## config.mk

```make
export PLATFORM = asap7
export DESIGN_NAME = univ_shift_reg
export DESIGN_NICKNAME = d
export VERILOG_FILES = /design/src/rtl/univ_shift_reg_pkg.sv /design/src/rtl/univ_shift_reg_shift_cnt.sv /design/src/rtl/univ_shift_reg.sv
export SDC_FILE = /design/constraint.sdc
export NUM_CORES = 1
export LEC_CHECK = 0
export BUFFER_PORTS_ARGS = -buffer_cell BUFx2_ASAP7_75t_R
export CELL_PAD_IN_SITES_DETAIL_PLACEMENT = 0
export CELL_PAD_IN_SITES_GLOBAL_PLACEMENT = 1
export CORE_MARGIN = 1.5
export CORE_UTILIZATION = 39
export CORNER = WC
export CTS_BUF_LIST = BUFx4_ASAP7_75t_R BUFx8_ASAP7_75t_R BUFx16f_ASAP7_75t_R
export CTS_CLUSTER_SIZE = 20
export DETAILED_ROUTE_END_ITERATION = 10
export PLACE_DENSITY_LB_ADDON = 0.1
export SLEW_MARGIN = 10
export SYNTH_ARGS = -nofsm -noshare
export SYNTH_HDL_FRONTEND = slang
export SYNTH_SLANG_ARGS = --single-unit
```

## constraint.sdc

```tcl
# times in ps, capacitances in fF
create_clock -name clk -period 380 [get_ports clk]
set_input_delay 19 -clock clk [delete_from_list [all_inputs] [get_ports clk]]
set_output_delay 19 -clock clk [all_outputs]
set_load 1 [all_outputs]
```

## src/rtl/univ_shift_reg_pkg.sv

```systemverilog
// Shared mode encodings for the universal shift register.
// Imported by the RTL and by benches driving the mode port.
package univ_shift_reg_pkg;

    localparam logic [2:0] MODE_HOLD = 3'b000;
    localparam logic [2:0] MODE_SHL  = 3'b001;
    localparam logic [2:0] MODE_SHR  = 3'b010;
    localparam logic [2:0] MODE_LOAD = 3'b011;
    localparam logic [2:0] MODE_ROL  = 3'b100;
    localparam logic [2:0] MODE_ROR  = 3'b101;
    localparam logic [2:0] MODE_CLR  = 3'b110;

endpackage

```

## src/rtl/univ_shift_reg_shift_cnt.sv

```systemverilog
// Saturating shift counter with clear and a one-cycle done pulse.
// done fires only on the WIDTH-1 -> WIDTH transition.
module shift_cnt #(
    parameter int WIDTH = 8,
    parameter int CNT_W = $clog2(WIDTH + 1)
) (
    input  logic             clk,
    input  logic             rst,
    input  logic             clr,
    input  logic             inc,
    output logic [CNT_W-1:0] cnt,
    output logic             done
);

    localparam logic [CNT_W-1:0] CNT_MAX = CNT_W'(WIDTH);
    localparam logic [CNT_W-1:0] CNT_PRE = CNT_W'(WIDTH - 1);

    // count shifts, saturate at WIDTH, pulse done on arrival
    always_ff @(posedge clk) begin
        if (!rst) begin
            cnt  <= '0;
            done <= 1'b0;
        end else begin
            done <= 1'b0;
            if (clr) begin
                cnt <= '0;
            end else if (inc) begin
                if (cnt != CNT_MAX) cnt <= cnt + 1'b1;
                if (cnt == CNT_PRE) done <= 1'b1;
            end
        end
    end

endmodule

```

## src/rtl/univ_shift_reg.sv

```systemverilog
// Universal shift register: hold, shift, load, rotate, clear.
// Rotate modes exist only when ROTATE_EN is defined; else they hold.
module univ_shift_reg
    import univ_shift_reg_pkg::*;
#(
    parameter int WIDTH = 8,
    localparam int CNT_W = $clog2(WIDTH + 1)
) (
    input  logic             clk,
    input  logic             rst,
    input  logic             en,
    input  logic [2:0]       mode,
    input  logic [WIDTH-1:0] par_in,
    input  logic             ser_in_l,
    input  logic             ser_in_r,
    output logic [WIDTH-1:0] q,
    output logic             ser_out_l,
    output logic             ser_out_r,
    output logic [CNT_W-1:0] cnt,
    output logic             done
);

    logic [WIDTH-1:0] q_nxt;
    logic             cnt_clr;
    logic             cnt_inc;

    // mode decode: next register value and counter control
    always_comb begin
        q_nxt   = q;
        cnt_clr = 1'b0;
        cnt_inc = 1'b0;
        if (en) begin
            case (mode)
                MODE_SHL: begin
                    q_nxt   = {q[WIDTH-2:0], ser_in_l};
                    cnt_inc = 1'b1;
                end
                MODE_SHR: begin
                    q_nxt   = {ser_in_r, q[WIDTH-1:1]};
                    cnt_inc = 1'b1;
                end
                MODE_LOAD: begin
                    q_nxt   = par_in;
                    cnt_clr = 1'b1;
                end
`ifdef ROTATE_EN
                MODE_ROL: begin
                    q_nxt   = {q[WIDTH-2:0], q[WIDTH-1]};
                    cnt_inc = 1'b1;
                end
                MODE_ROR: begin
                    q_nxt   = {q[0], q[WIDTH-1:1]};
                    cnt_inc = 1'b1;
                end
`endif
                MODE_CLR: begin
                    q_nxt   = '0;
                    cnt_clr = 1'b1;
                end
                default: begin
                    q_nxt = q;
                end
            endcase
        end
    end

    // register contents
    always_ff @(posedge clk) begin
        if (!rst) q <= '0;
        else      q <= q_nxt;
    end

    assign ser_out_l = q[WIDTH-1];
    assign ser_out_r = q[0];

    shift_cnt #(
        .WIDTH (WIDTH),
        .CNT_W (CNT_W)
    ) u_cnt (
        .clk  (clk),
        .rst  (rst),
        .clr  (cnt_clr),
        .inc  (cnt_inc),
        .cnt  (cnt),
        .done (done)
    );

endmodule

```

==> impl_metrics.yaml, run 1 <==
status:
  outcome: "finished clean"
floorplanning:
  die_h_um: 8.755
  start_util: 0.4179
  die-area_um2: 76.65
  core_um2: 30.91
  die_w_um: 8.755
  rows: 20
  num_io_pins: 31
synth:
  yosysTopAreaCell: "DFFHQNx1"
  yosys.area.top_type_share: 0.2935
  synth.cell_area_um2: 12.92
  synth_area_leaders: "DFFHQNx1, AO21x1, BUFx6f"
  synth_common_cells: "AO21x1, DFFHQNx1, INVx1"
  yosysWarnings: 1
  ys_ff_latch: 13
  synthCells: 107
  async_flop_share: 0
  syn_area_per_cell_um2: 0.1207
  seq_area_frac_synth: 0.2935
  synth_cell_types: 25
  synth_flop_cell: "DFFHQNx1"
  synth_most_common_cell: "AO21x1"
  synth_nets: 123
worst_setup_path:
  critical_path_class: "reg2reg"
  cp_num_buf_inv: 0
  r2r-start: "u_cnt.cnt[1]"
  critical_path_arrival_ps: 344
  endpoint_kind: "flop"
  crit_path_max_fanout: 5
  cp-startpoint: "u_cnt.cnt[1]"
  setup.worst_path.end: "u_cnt.done"
  cp_top_family: "simple AND/OR/NAND/NOR gates"
  r2r_cells: 3
  worst_setup_path_start_kind: "flop"
  reg2reg_setup_slack_ps: 87
  crit_cells: 3
  crit_path_max_incr_delay_ps: 100
  r2r-end: "u_cnt.done"
  worstPathRequired_ps: 431
  crit_path_cell_trace: "OR5x1, NOR2x1, AND3x2"
  critPathSlowestCell: "DFFHQNx1"
cts:
  tritoncts: "built"
  root_buffer: "BUFx4"
  cts_made_buffers: 3
  clk_path_buf_depth: 2
  htree_levels: 1
  clk_pin_slew_ps: 28
  clock_latency_ps: 70
  cts_num_sinks: 13
  cts_setup_buffers: 0
power_and_ir_drop:
  p_leak_nw: 182.4
  power.internal_mw: 0.06009
  p_total_mw: 0.08118
  power_density_nw_per_um2: 5359
  pwr-share-clk: 0.312
  p_sw_mw: 0.02091
  swShare: 0.2575
  comb_power_share: 0.256
  power_frac_seq: 0.431
  ir_drop_v: 0.003816
timing:
  hold_viol_final: 0
  tightest_slew_ps: 90.27
  period_needed_ps: 292.8
  setup_tns_ps: 0
  fin_crit_sh: 0.7705
  relSlewSlack: 0.7179
  grt_setup_unrepaired: "false"
  worst_hold_slack_ps: 22.83
  setup_viol: 0
  fmax_ghz: 3.416
  drv_slew: 0
  fin_skew_ps: 3.949
final_layout:
  fill_cells: 182
  area_growth_pct: 17.27
  antennaDiodeCount: 0
  layout-drive-gt1-share: 0.5194
  nets: 146
placed_design:
  port_buffers: 30
  dpl.hpwl_um: 213.4
  gp_congestion: 0.4759
drt:
  ant_nets: 0
  wl_m3_um: 111
  wire_per_inst_um: 1.574
  drtIter0Drc: 45
  drt-vias-per-instance: 5.846
  drc: 0
  routed-via-count: 988
  first_pass_iters: 2
  wl_m2_um: 110
  wl_um: 266
  wl_m4_um: 27
global_route:
  grt_pass1_vias: 933
  gr-total-overflow: 0
  grt_pass1_wl_um: 430
  grt_max_degree: 14
  grtUsageTotal: 0.04326
run:
  max_cap_violations: 0
min_path:
  min_path_cells: 3
  hold_path_class: "in2reg"
[how the worst min path moves through the flow]
stage,slack (ps),startpoint,endpoint
after detailed placement,74,rst,u_cnt.done
final,23,rst,u_cnt.done
after floorplan,25,rst,u_cnt.done
after global placement,74,rst,u_cnt.done
after global routing,27,rst,u_cnt.done
after CTS,23,rst,u_cnt.done
[registers in the layout, summed over array words and instances (netlist names)]
name and cells:
u_cnt.done 1, u_cnt.cnt 4, q 8
[per-stage QoR]
step           setup slack (ps)  utilization  std cells  instance area [µm²]
2_1_floorplan             98.13            -        107                12.92
6_report                  87.23       0.4901        169                15.15
5_1_grt                   79.15       0.4901        169                15.15
3_5_place_dp              57.14       0.4745        164                14.67
4_1_cts                   88.17       0.4901        169                15.15
3_3_place_gp              62.61       0.4745        164                14.67
[worst register-to-register path, stage delays in order (launching register included)]
cell and delay [ps]:
DFFHQNx1 100, OR5x1 99, NOR2x1 30, AND3x2 44
[what timing repair did]
| item | 4_1_cts | 5_1_grt |
|---|---|---|
| hold buffers | 1 | 0 |
| endpoints found under the hold margin | 1 | 0 |
| gates resized for setup | 0 | 0 |
[routing by layer]
metal / up-vias / track usage / share of wire
M7: - / 0 / 0
M6: 0 / 0 / 0
M5: 0 / 0.01531 / 0.060
M4: 16 / 0.02979 / 0.10
M3: 59 / 0.07605 / 0.42
M2: 507 / 0.09287 / 0.41
M1: 406 / - / -
[power by group through the flow]
stage / registers (mW) / logic (mW) / clock network, mW
global placement: 0.0361 / 0.0208 / 0
CTS: 0.0350 / 0.0210 / 0.0259
finish: 0.0350 / 0.0208 / 0.0253
floorplan: 0.0360 / 0.0190 / 0
global route: 0.0351 / 0.0220 / 0.0267
detailed placement: 0.0361 / 0.0209 / 0
[cell type report]
class | count | area [µm²] | share of cell area
multi-input combinational | 64 | 6.663 | 0.4398
sequential | 13 | 3.791 | 0.2502
timing repair buffer | 32 | 2.333 | 0.1540
tap | 40 | 1.166 | 0.07700
inverter | 16 | 0.7873 | 0.05197
clock buffer | 4 | 0.4082 | 0.02695
[layout by cell type (no fill, tap or decap)]
cell and count:
BUFx2 32, AO21x1 17, DFFHQNx1 13, INVx1 10, OA211x2 8, AND2x2 7
AO32x1 7, INVx2 6, OA21x2 5, BUFx4 4, NAND2x1 3, OAI21x1 3
AND3x1 2, NAND2x2 1, AO22x1 1, XNOR2x1 1, OR5x1 1, NOR2x1 1
OR2x2 1, XNOR2x2 1, AND2x4 1, AOI21x1 1, OR3x1 1, NOR3x1 1
AND3x2 1
[logic make-up after synthesis]
kind of cell | after synthesis | share of synthesized area
XOR/XNOR | 2 | 0.02596
buffers and inverters | 30 | 0.1907
AO/OA/AOI/OAI | 42 | 0.3363
flip-flops | 13 | 0.2935
AND/OR/NAND/NOR | 20 | 0.1535
No activity file was read; power rests on OpenSTA's default activity.
==> inputs of run 2 (changes only) <==
--- a/config.mk
+++ b/config.mk
@@ -5,11 +5,12 @@
 export SDC_FILE = /design/constraint.sdc
 export NUM_CORES = 1
 export LEC_CHECK = 0
+export ABC_AREA = 1
 export BUFFER_PORTS_ARGS = -buffer_cell BUFx2_ASAP7_75t_R
 export CELL_PAD_IN_SITES_DETAIL_PLACEMENT = 0
 export CELL_PAD_IN_SITES_GLOBAL_PLACEMENT = 1
 export CORE_MARGIN = 1.5
-export CORE_UTILIZATION = 39
+export CORE_UTILIZATION = 37
 export CORNER = WC
 export CTS_BUF_LIST = BUFx4_ASAP7_75t_R BUFx8_ASAP7_75t_R BUFx16f_ASAP7_75t_R
 export CTS_CLUSTER_SIZE = 20
==> constraint.sdc (replaced) <==
# times in ps, capacitances in fF
create_clock -name clk -period 240 [get_ports clk]
set_input_delay 12 -clock clk [delete_from_list [all_inputs] [get_ports clk]]
set_output_delay 12 -clock clk [all_outputs]
set_load 1 [all_outputs]
==> run 2 against run 1 <==
The flow now finishes with violations (negative setup slack). Sequential share of layout area fell by 9.6 points. Wire length rose by 36%. Non-clock buffer count rose by 46. Largest cell class unchanged. Clock power rose by 63%. Clock skew fell by 0.89 ps. Die area rose by 18%. Count of clock-buffer cells in the layout did not move. Via count rose by 32%.
==> impl_metrics.yaml, run 2 <==
floorplanning:
  die-area_um2: 90.63
  num_io_pins: 31
  start_util: 0.3909
  core_um2: 40.24
  die_w_um: 9.520
  rows: 23
  die_h_um: 9.520
power_and_ir_drop:
  power_density_nw_per_um2: 6168
  p_leak_nw: 365.8
  ir_drop_v: 0.002316
cts:
  cts_num_sinks: 13
  htree_levels: 1
  clk_pin_slew_ps: 27
  clk_path_buf_depth: 2
  clock_latency_ps: 70
  root_buffer: "BUFx4"
  cts_made_buffers: 3
  tritoncts: "built"
synth:
  synthCells: 129
  synth_area_leaders: "DFFHQNx1, NAND3x1, NOR2x1"
  yosysTopAreaCell: "DFFHQNx1"
  yosysWarnings: 1
  synth_cell_types: 17
  synth_nets: 145
  syn_area_per_cell_um2: 0.1220
  ys_ff_latch: 13
  seq_area_frac_synth: 0.2410
  async_flop_share: 0
  synth_flop_cell: "DFFHQNx1"
  yosys.area.top_type_share: 0.2410
  synth.cell_area_um2: 15.73
  synth_common_cells: "NAND3x1, NOR2x1, INVx1"
worst_setup_path:
  critical_path_class: "reg2reg"
  critPathSlowestCell: "DFFHQNx1"
  reg2reg_setup_slack_ps: -19
  r2r_cells: 5
  r2r-end: "u_cnt.cnt[2]"
  critical_path_arrival_ps: 310
  worstPathRequired_ps: 291
  crit_path_cell_trace: "BUFx3, NOR2x2, XOR2x2, NAND3x1, AOI21x1"
  worst_setup_path_start_kind: "flop"
  crit_path_max_incr_delay_ps: 92
  r2r-start: "u_cnt.cnt[0]"
  crit_path_max_fanout: 3
  endpoint_kind: "flop"
timing:
  relSlewSlack: 0.7134
  fmax_ghz: 3.861
  fin_crit_sh: 1.079
  hold_viol_final: 0
  timing.final.ws_setup_ps: -18.98
  grt_setup_unrepaired: "true"
  drv_slew: 0
  setup_viol: 10
  period_needed_ps: 259.0
  tightest_slew_ps: 91.73
  fin_skew_ps: 3.060
  setup_tns_ps: -97.44
final_layout:
  top_register: "q"
  antennaDiodeCount: 0
  final_cell_mix: "BUFx2, NAND3x1, NOR2x1, BUFx3, NAND2x1"
  largest_reg_flops: 8
  layout-drive-gt1-share: 0.5122
  fill_cells: 236
  final_common_cell: "BUFx2"
  reg.largest.list: "q (8), u_cnt.cnt (4), u_cnt.done (1)"
  final_area_um2: 24.65
  nets: 222
  area_growth_pct: 56.72
drt:
  drtIter0Drc: 8
  ant_nets: 0
  routed-via-count: 1301
  drt-vias-per-instance: 5.183
  first_pass_iters: 2
  wire_per_inst_um: 1.438
  wl_um: 361
  drc: 0
run:
  max_cap_violations: 0
global_route:
  grt_max_degree: 9
  grt_busiest_layer: "M2"
  grt_pass1_wl_um: 585
  grt_pass1_vias: 1280
  grtUsageTotal: 0.05153
  gr-usage-m2: 0.1130
  globalRoutem4Util: 0.02099
  gr-total-overflow: 0
  grt_use_m3: 0.1004
min_path:
  min_from: "en"
  min_path_cells: 4
  hold_path_class: "in2reg"
  hold_end: "u_cnt.cnt[0]"
placed_design:
  placed_area_um2: 21.39
  port_buffers: 30
  gp_congestion: 0.5034
  dpl_worst_slack_ps: -46.83
  dpl.hpwl_um: 283.4
status:
  violations: "negative setup slack"
  outcome: "finished, violations left"
==> run 2: area by class of cell <==
cell class | instances | area (µm²) | area share
Clock buffer | 4 | 0.4082 | 0.01656
Timing Repair Buffer | 78 | 7.130 | 0.2892
Multi-Input combinational cell | 90 | 10.79 | 0.4376
Tap cell | 46 | 1.341 | 0.05441
Sequential cell | 13 | 3.791 | 0.1538
Inverter | 20 | 1.196 | 0.04849
==> run 2: how the worst max path moves through the flow <==
stage	slack [ps]	start	end	depth (start not counted)
3_5_place_dp	-47	mode[2]	q[0]	8
3_3_place_gp	-45	mode[2]	q[0]	8
5_1_grt	-28	u_cnt.cnt[0]	u_cnt.cnt[2]	5
4_1_cts	-22	u_cnt.cnt[1]	u_cnt.cnt[1]	6
6_report	-19	u_cnt.cnt[0]	u_cnt.cnt[2]	5
2_1_floorplan	-46	mode[2]	q[0]	7
==> run 2: per-stage QoR <==
step             util  hold slack, ps  std cells  power, mW
2_1_floorplan       -           44.71        129    0.08778
3_3_place_gp   0.5315           63.01        226     0.1029
3_5_place_dp   0.5315           61.62        226     0.1031
4_1_cts        0.5830          0.2766        245     0.1478
5_1_grt        0.6127           2.511        251     0.1565
6_report       0.6127          0.8978        251     0.1521
==> run 2: report_power, final <==
group | switching, mW | leakage [nW] | internal (mW)
Clock | 0.0178 | 6.60 | 0.0233
Combinational | 0.0287 | 325 | 0.0264
Sequential | 0.00119 | 34.2 | 0.0543
Total | 0.0477 | 366 | 0.104
==> run 2: cells by family after synthesis <==
group                     after synthesis  synth area share
AOI/OAI and AO/OA                      21            0.1557
xor gates and xnor gates                1           0.01019
and+or+nand+nor                        68            0.5051
DFF                                    13            0.2410
buffers and inverters                  26           0.08804
==> run 2: critical path: cells and delay by family, from the launching register on <==
kind | cells | cell delay [ps]
DFF | 1 | 92
xor gates and xnor gates | 1 | 52
buffers and inverters | 1 | 38
and+or+nand+nor | 2 | 38
AOI/OAI and AO/OA | 1 | 19
==> run 2: routing by layer <==
layer	vias up	wire length, µm
M4	17	23
M1	557	-
M7	-	0
M2	682	150
M5	0	12
M6	0	0
M3	45	175
==> run 2: what timing repair did <==
action | CTS | global route
hold endpoints to repair | 7 | 0
hold buffers | 1 | 0
setup buffers | 14 | 6
pin swaps | 1 | 6
setup endpoints to repair | 16 | 23
gates resized for setup | 29 | 22
==> inputs of run 3 (changes only) <==
--- a/config.mk
+++ b/config.mk
@@ -9,12 +9,12 @@
 export BUFFER_PORTS_ARGS = -buffer_cell BUFx2_ASAP7_75t_R
 export CELL_PAD_IN_SITES_DETAIL_PLACEMENT = 0
 export CELL_PAD_IN_SITES_GLOBAL_PLACEMENT = 1
-export CORE_MARGIN = 1.5
 export CORE_UTILIZATION = 37
 export CORNER = WC
 export CTS_BUF_LIST = BUFx4_ASAP7_75t_R BUFx8_ASAP7_75t_R BUFx16f_ASAP7_75t_R
 export CTS_CLUSTER_SIZE = 20
 export DETAILED_ROUTE_END_ITERATION = 10
+export HOLD_SLACK_MARGIN = 10.0
 export PLACE_DENSITY_LB_ADDON = 0.1
 export SLEW_MARGIN = 10
 export SYNTH_ARGS = -nofsm -noshare
==> run 3 against run 2 <==
The run still ends with negative setup slack unresolved. Combinational power is 5.6% higher. Core utilization is 2.0 points higher. Final area is 3.3% higher. Final cell count is 3.6% higher. Clock skew is 0.19 ps higher. Worst setup slack worse by 2.7 ps. Worst hold slack better by 12 ps. Wire length is 3.0% lower. Die area is 20% lower. Power is 1.8% higher. Largest power group is now combinational cells.
==> impl_metrics.yaml, run 3 (synthesis results as in run 2) <==
status:
  outcome: "finished, violations left"
  violations: "negative setup slack"
placed_design:
  gp_congestion: 0.4850
  dpl.hpwl_um: 274.1
  port_buffers: 30
power_and_ir_drop:
  power_density_nw_per_um2: 6080
  comb_power_share: 0.378
  power_frac_seq: 0.359
  pwr-share-clk: 0.263
  ir_drop_v: 0.002383
  p_total_mw: 0.1549
  swShare: 0.3089
  p_leak_nw: 381.0
  p_sw_mw: 0.04784
  power.internal_mw: 0.1066
global_route:
  grt_pass1_vias: 1368
  grtUsageTotal: 0.06277
  grt_pass1_wl_um: 564
  grt_max_degree: 9
  gr-total-overflow: 0
timing:
  timing.final.ws_setup_ps: -21.66
  tightest_slew_ps: 85.16
  grt_setup_unrepaired: "true"
  fin_skew_ps: 3.247
  hold_viol_final: 0
  drv_slew: 0
  period_needed_ps: 261.7
  relSlewSlack: 0.7339
  fin_crit_sh: 1.090
  setup_viol: 8
  fmax_ghz: 3.822
  setup_tns_ps: -110.6
worst_setup_path:
  critPathSlowestCell: "DFFHQNx1"
  critical_path_class: "reg2reg"
  worstPathRequired_ps: 308
  crit_path_max_fanout: 3
  worst_setup_path_start_kind: "flop"
  critical_path_arrival_ps: 329
  crit_path_max_incr_delay_ps: 95
  crit_path_cell_trace: "NAND2x1, NOR2x1, AND2x4, BUFx6f, OAI21x1, AOI21x1"
  endpoint_kind: "flop"
final_layout:
  reg.largest.list: "q (8), u_cnt.cnt (4), u_cnt.done (1)"
  layout-drive-gt1-share: 0.5421
  final_cell_mix: "BUFx2, BUFx3, NAND3x1, NOR2x1"
  area_growth_pct: 61.91
  antennaDiodeCount: 0
  postLayoutCoreUtil: 0.6330
  nets: 231
  largest_reg_flops: 8
  top_register: "q"
  final_common_cell: "BUFx2"
min_path:
  hold_path_class: "in2reg"
floorplanning:
  die-area_um2: 72.59
  core_um2: 40.24
  start_util: 0.3909
  die_h_um: 8.520
  rows: 23
  die_w_um: 8.520
  num_io_pins: 31
drt:
  drc: 0
  ant_nets: 0
  first_pass_iters: 2
  wl_um: 350
  drtIter0Drc: 14
  wire_per_inst_um: 1.346
  routed-via-count: 1333
  drt-vias-per-instance: 5.127
cts:
  htree_levels: 1
  tritoncts: "built"
  root_buffer: "BUFx4"
  clk_pin_slew_ps: 28
  cts_made_buffers: 3
  clk_path_buf_depth: 2
  cts_num_sinks: 13
  clock_latency_ps: 70
run:
  max_cap_violations: 0
## run 3: changes by cell type in the layout (fill, tap and decap cells not counted)
cell,delta
BUFx2,+3
NAND2x2,+1
BUFx3,+5
BUFx4f,+1
NAND2x1,-1
INVx1,-1
INVx4,-1
INVx2,+2
## run 3: area by class of cell
type	instances	area [µm²]
Fill cell	230	14.77
Multi-Input combinational cell	90	10.85
Timing Repair Buffer	87	7.902
Sequential cell	13	3.791
Tap cell	46	1.341
Inverter	20	1.181
Clock buffer	4	0.4082
## run 3: critical path: cells and delay by family (launching register included)
kind / cells / cell delay (ps)
AOI/OAI and AO/OA: 2 / 40
buffers and inverters: 1 / 27
DFF: 1 / 95
and+or+nand+nor: 3 / 96
## run 3: worst paths after layout
path / from / endpoint / slack (ps) / cells past startpoint
max: u_cnt.cnt[1] / u_cnt.cnt[1] / -22 / 6
min: par_in[0] / q[0] / 13 / 5
max reg2reg: u_cnt.cnt[1] / u_cnt.cnt[1] / -22 / 6
min reg2reg: q[3] / q[3] / 109 / 3
## run 3: power by group through the flow
stage / logic [mW] / registers (mW) / clock network [mW]
after floorplan: 0.0307 / 0.0571 / 0
after global placement: 0.0464 / 0.0570 / 0
after detailed placement: 0.0468 / 0.0570 / 0
after CTS: 0.0517 / 0.0555 / 0.0413
after global routing: 0.0613 / 0.0557 / 0.0432
final: 0.0585 / 0.0556 / 0.0407
## run 3: layer usage
layer | share of wire | global-route usage | wire length [µm] | up-vias
M7 | 0 | 0 | 0 | -
M6 | 0 | 0 | 0 | 0
M5 | 0.034 | 0.01798 | 12 | 0
M4 | 0.071 | 0.02423 | 25 | 18
M3 | 0.51 | 0.1346 | 178 | 39
M2 | 0.38 | 0.1269 | 133 | 701
M1 | - | - | - | 575
## run 3: through the flow
step | setup WS, ps | instance area, µm² | hold slack, ps | cells
floorplan | -46.08 | 16.13 | 44.71 | 129
global placement | -45.27 | 21.58 | 59.30 | 228
detailed placement | -49.02 | 21.58 | 59.46 | 228
CTS | -25.69 | 23.84 | 13.06 | 252
global route | -30.20 | 25.47 | 17.51 | 260
finish | -21.66 | 25.47 | 12.87 | 260
## run 3: repair_timing
item                       CTS  global route
setup endpoints to repair   16            24
setup buffers               14             8
hold buffers                 6             0
hold endpoints to repair     8             0
gates resized for setup     23            31
pin swaps                    1            10
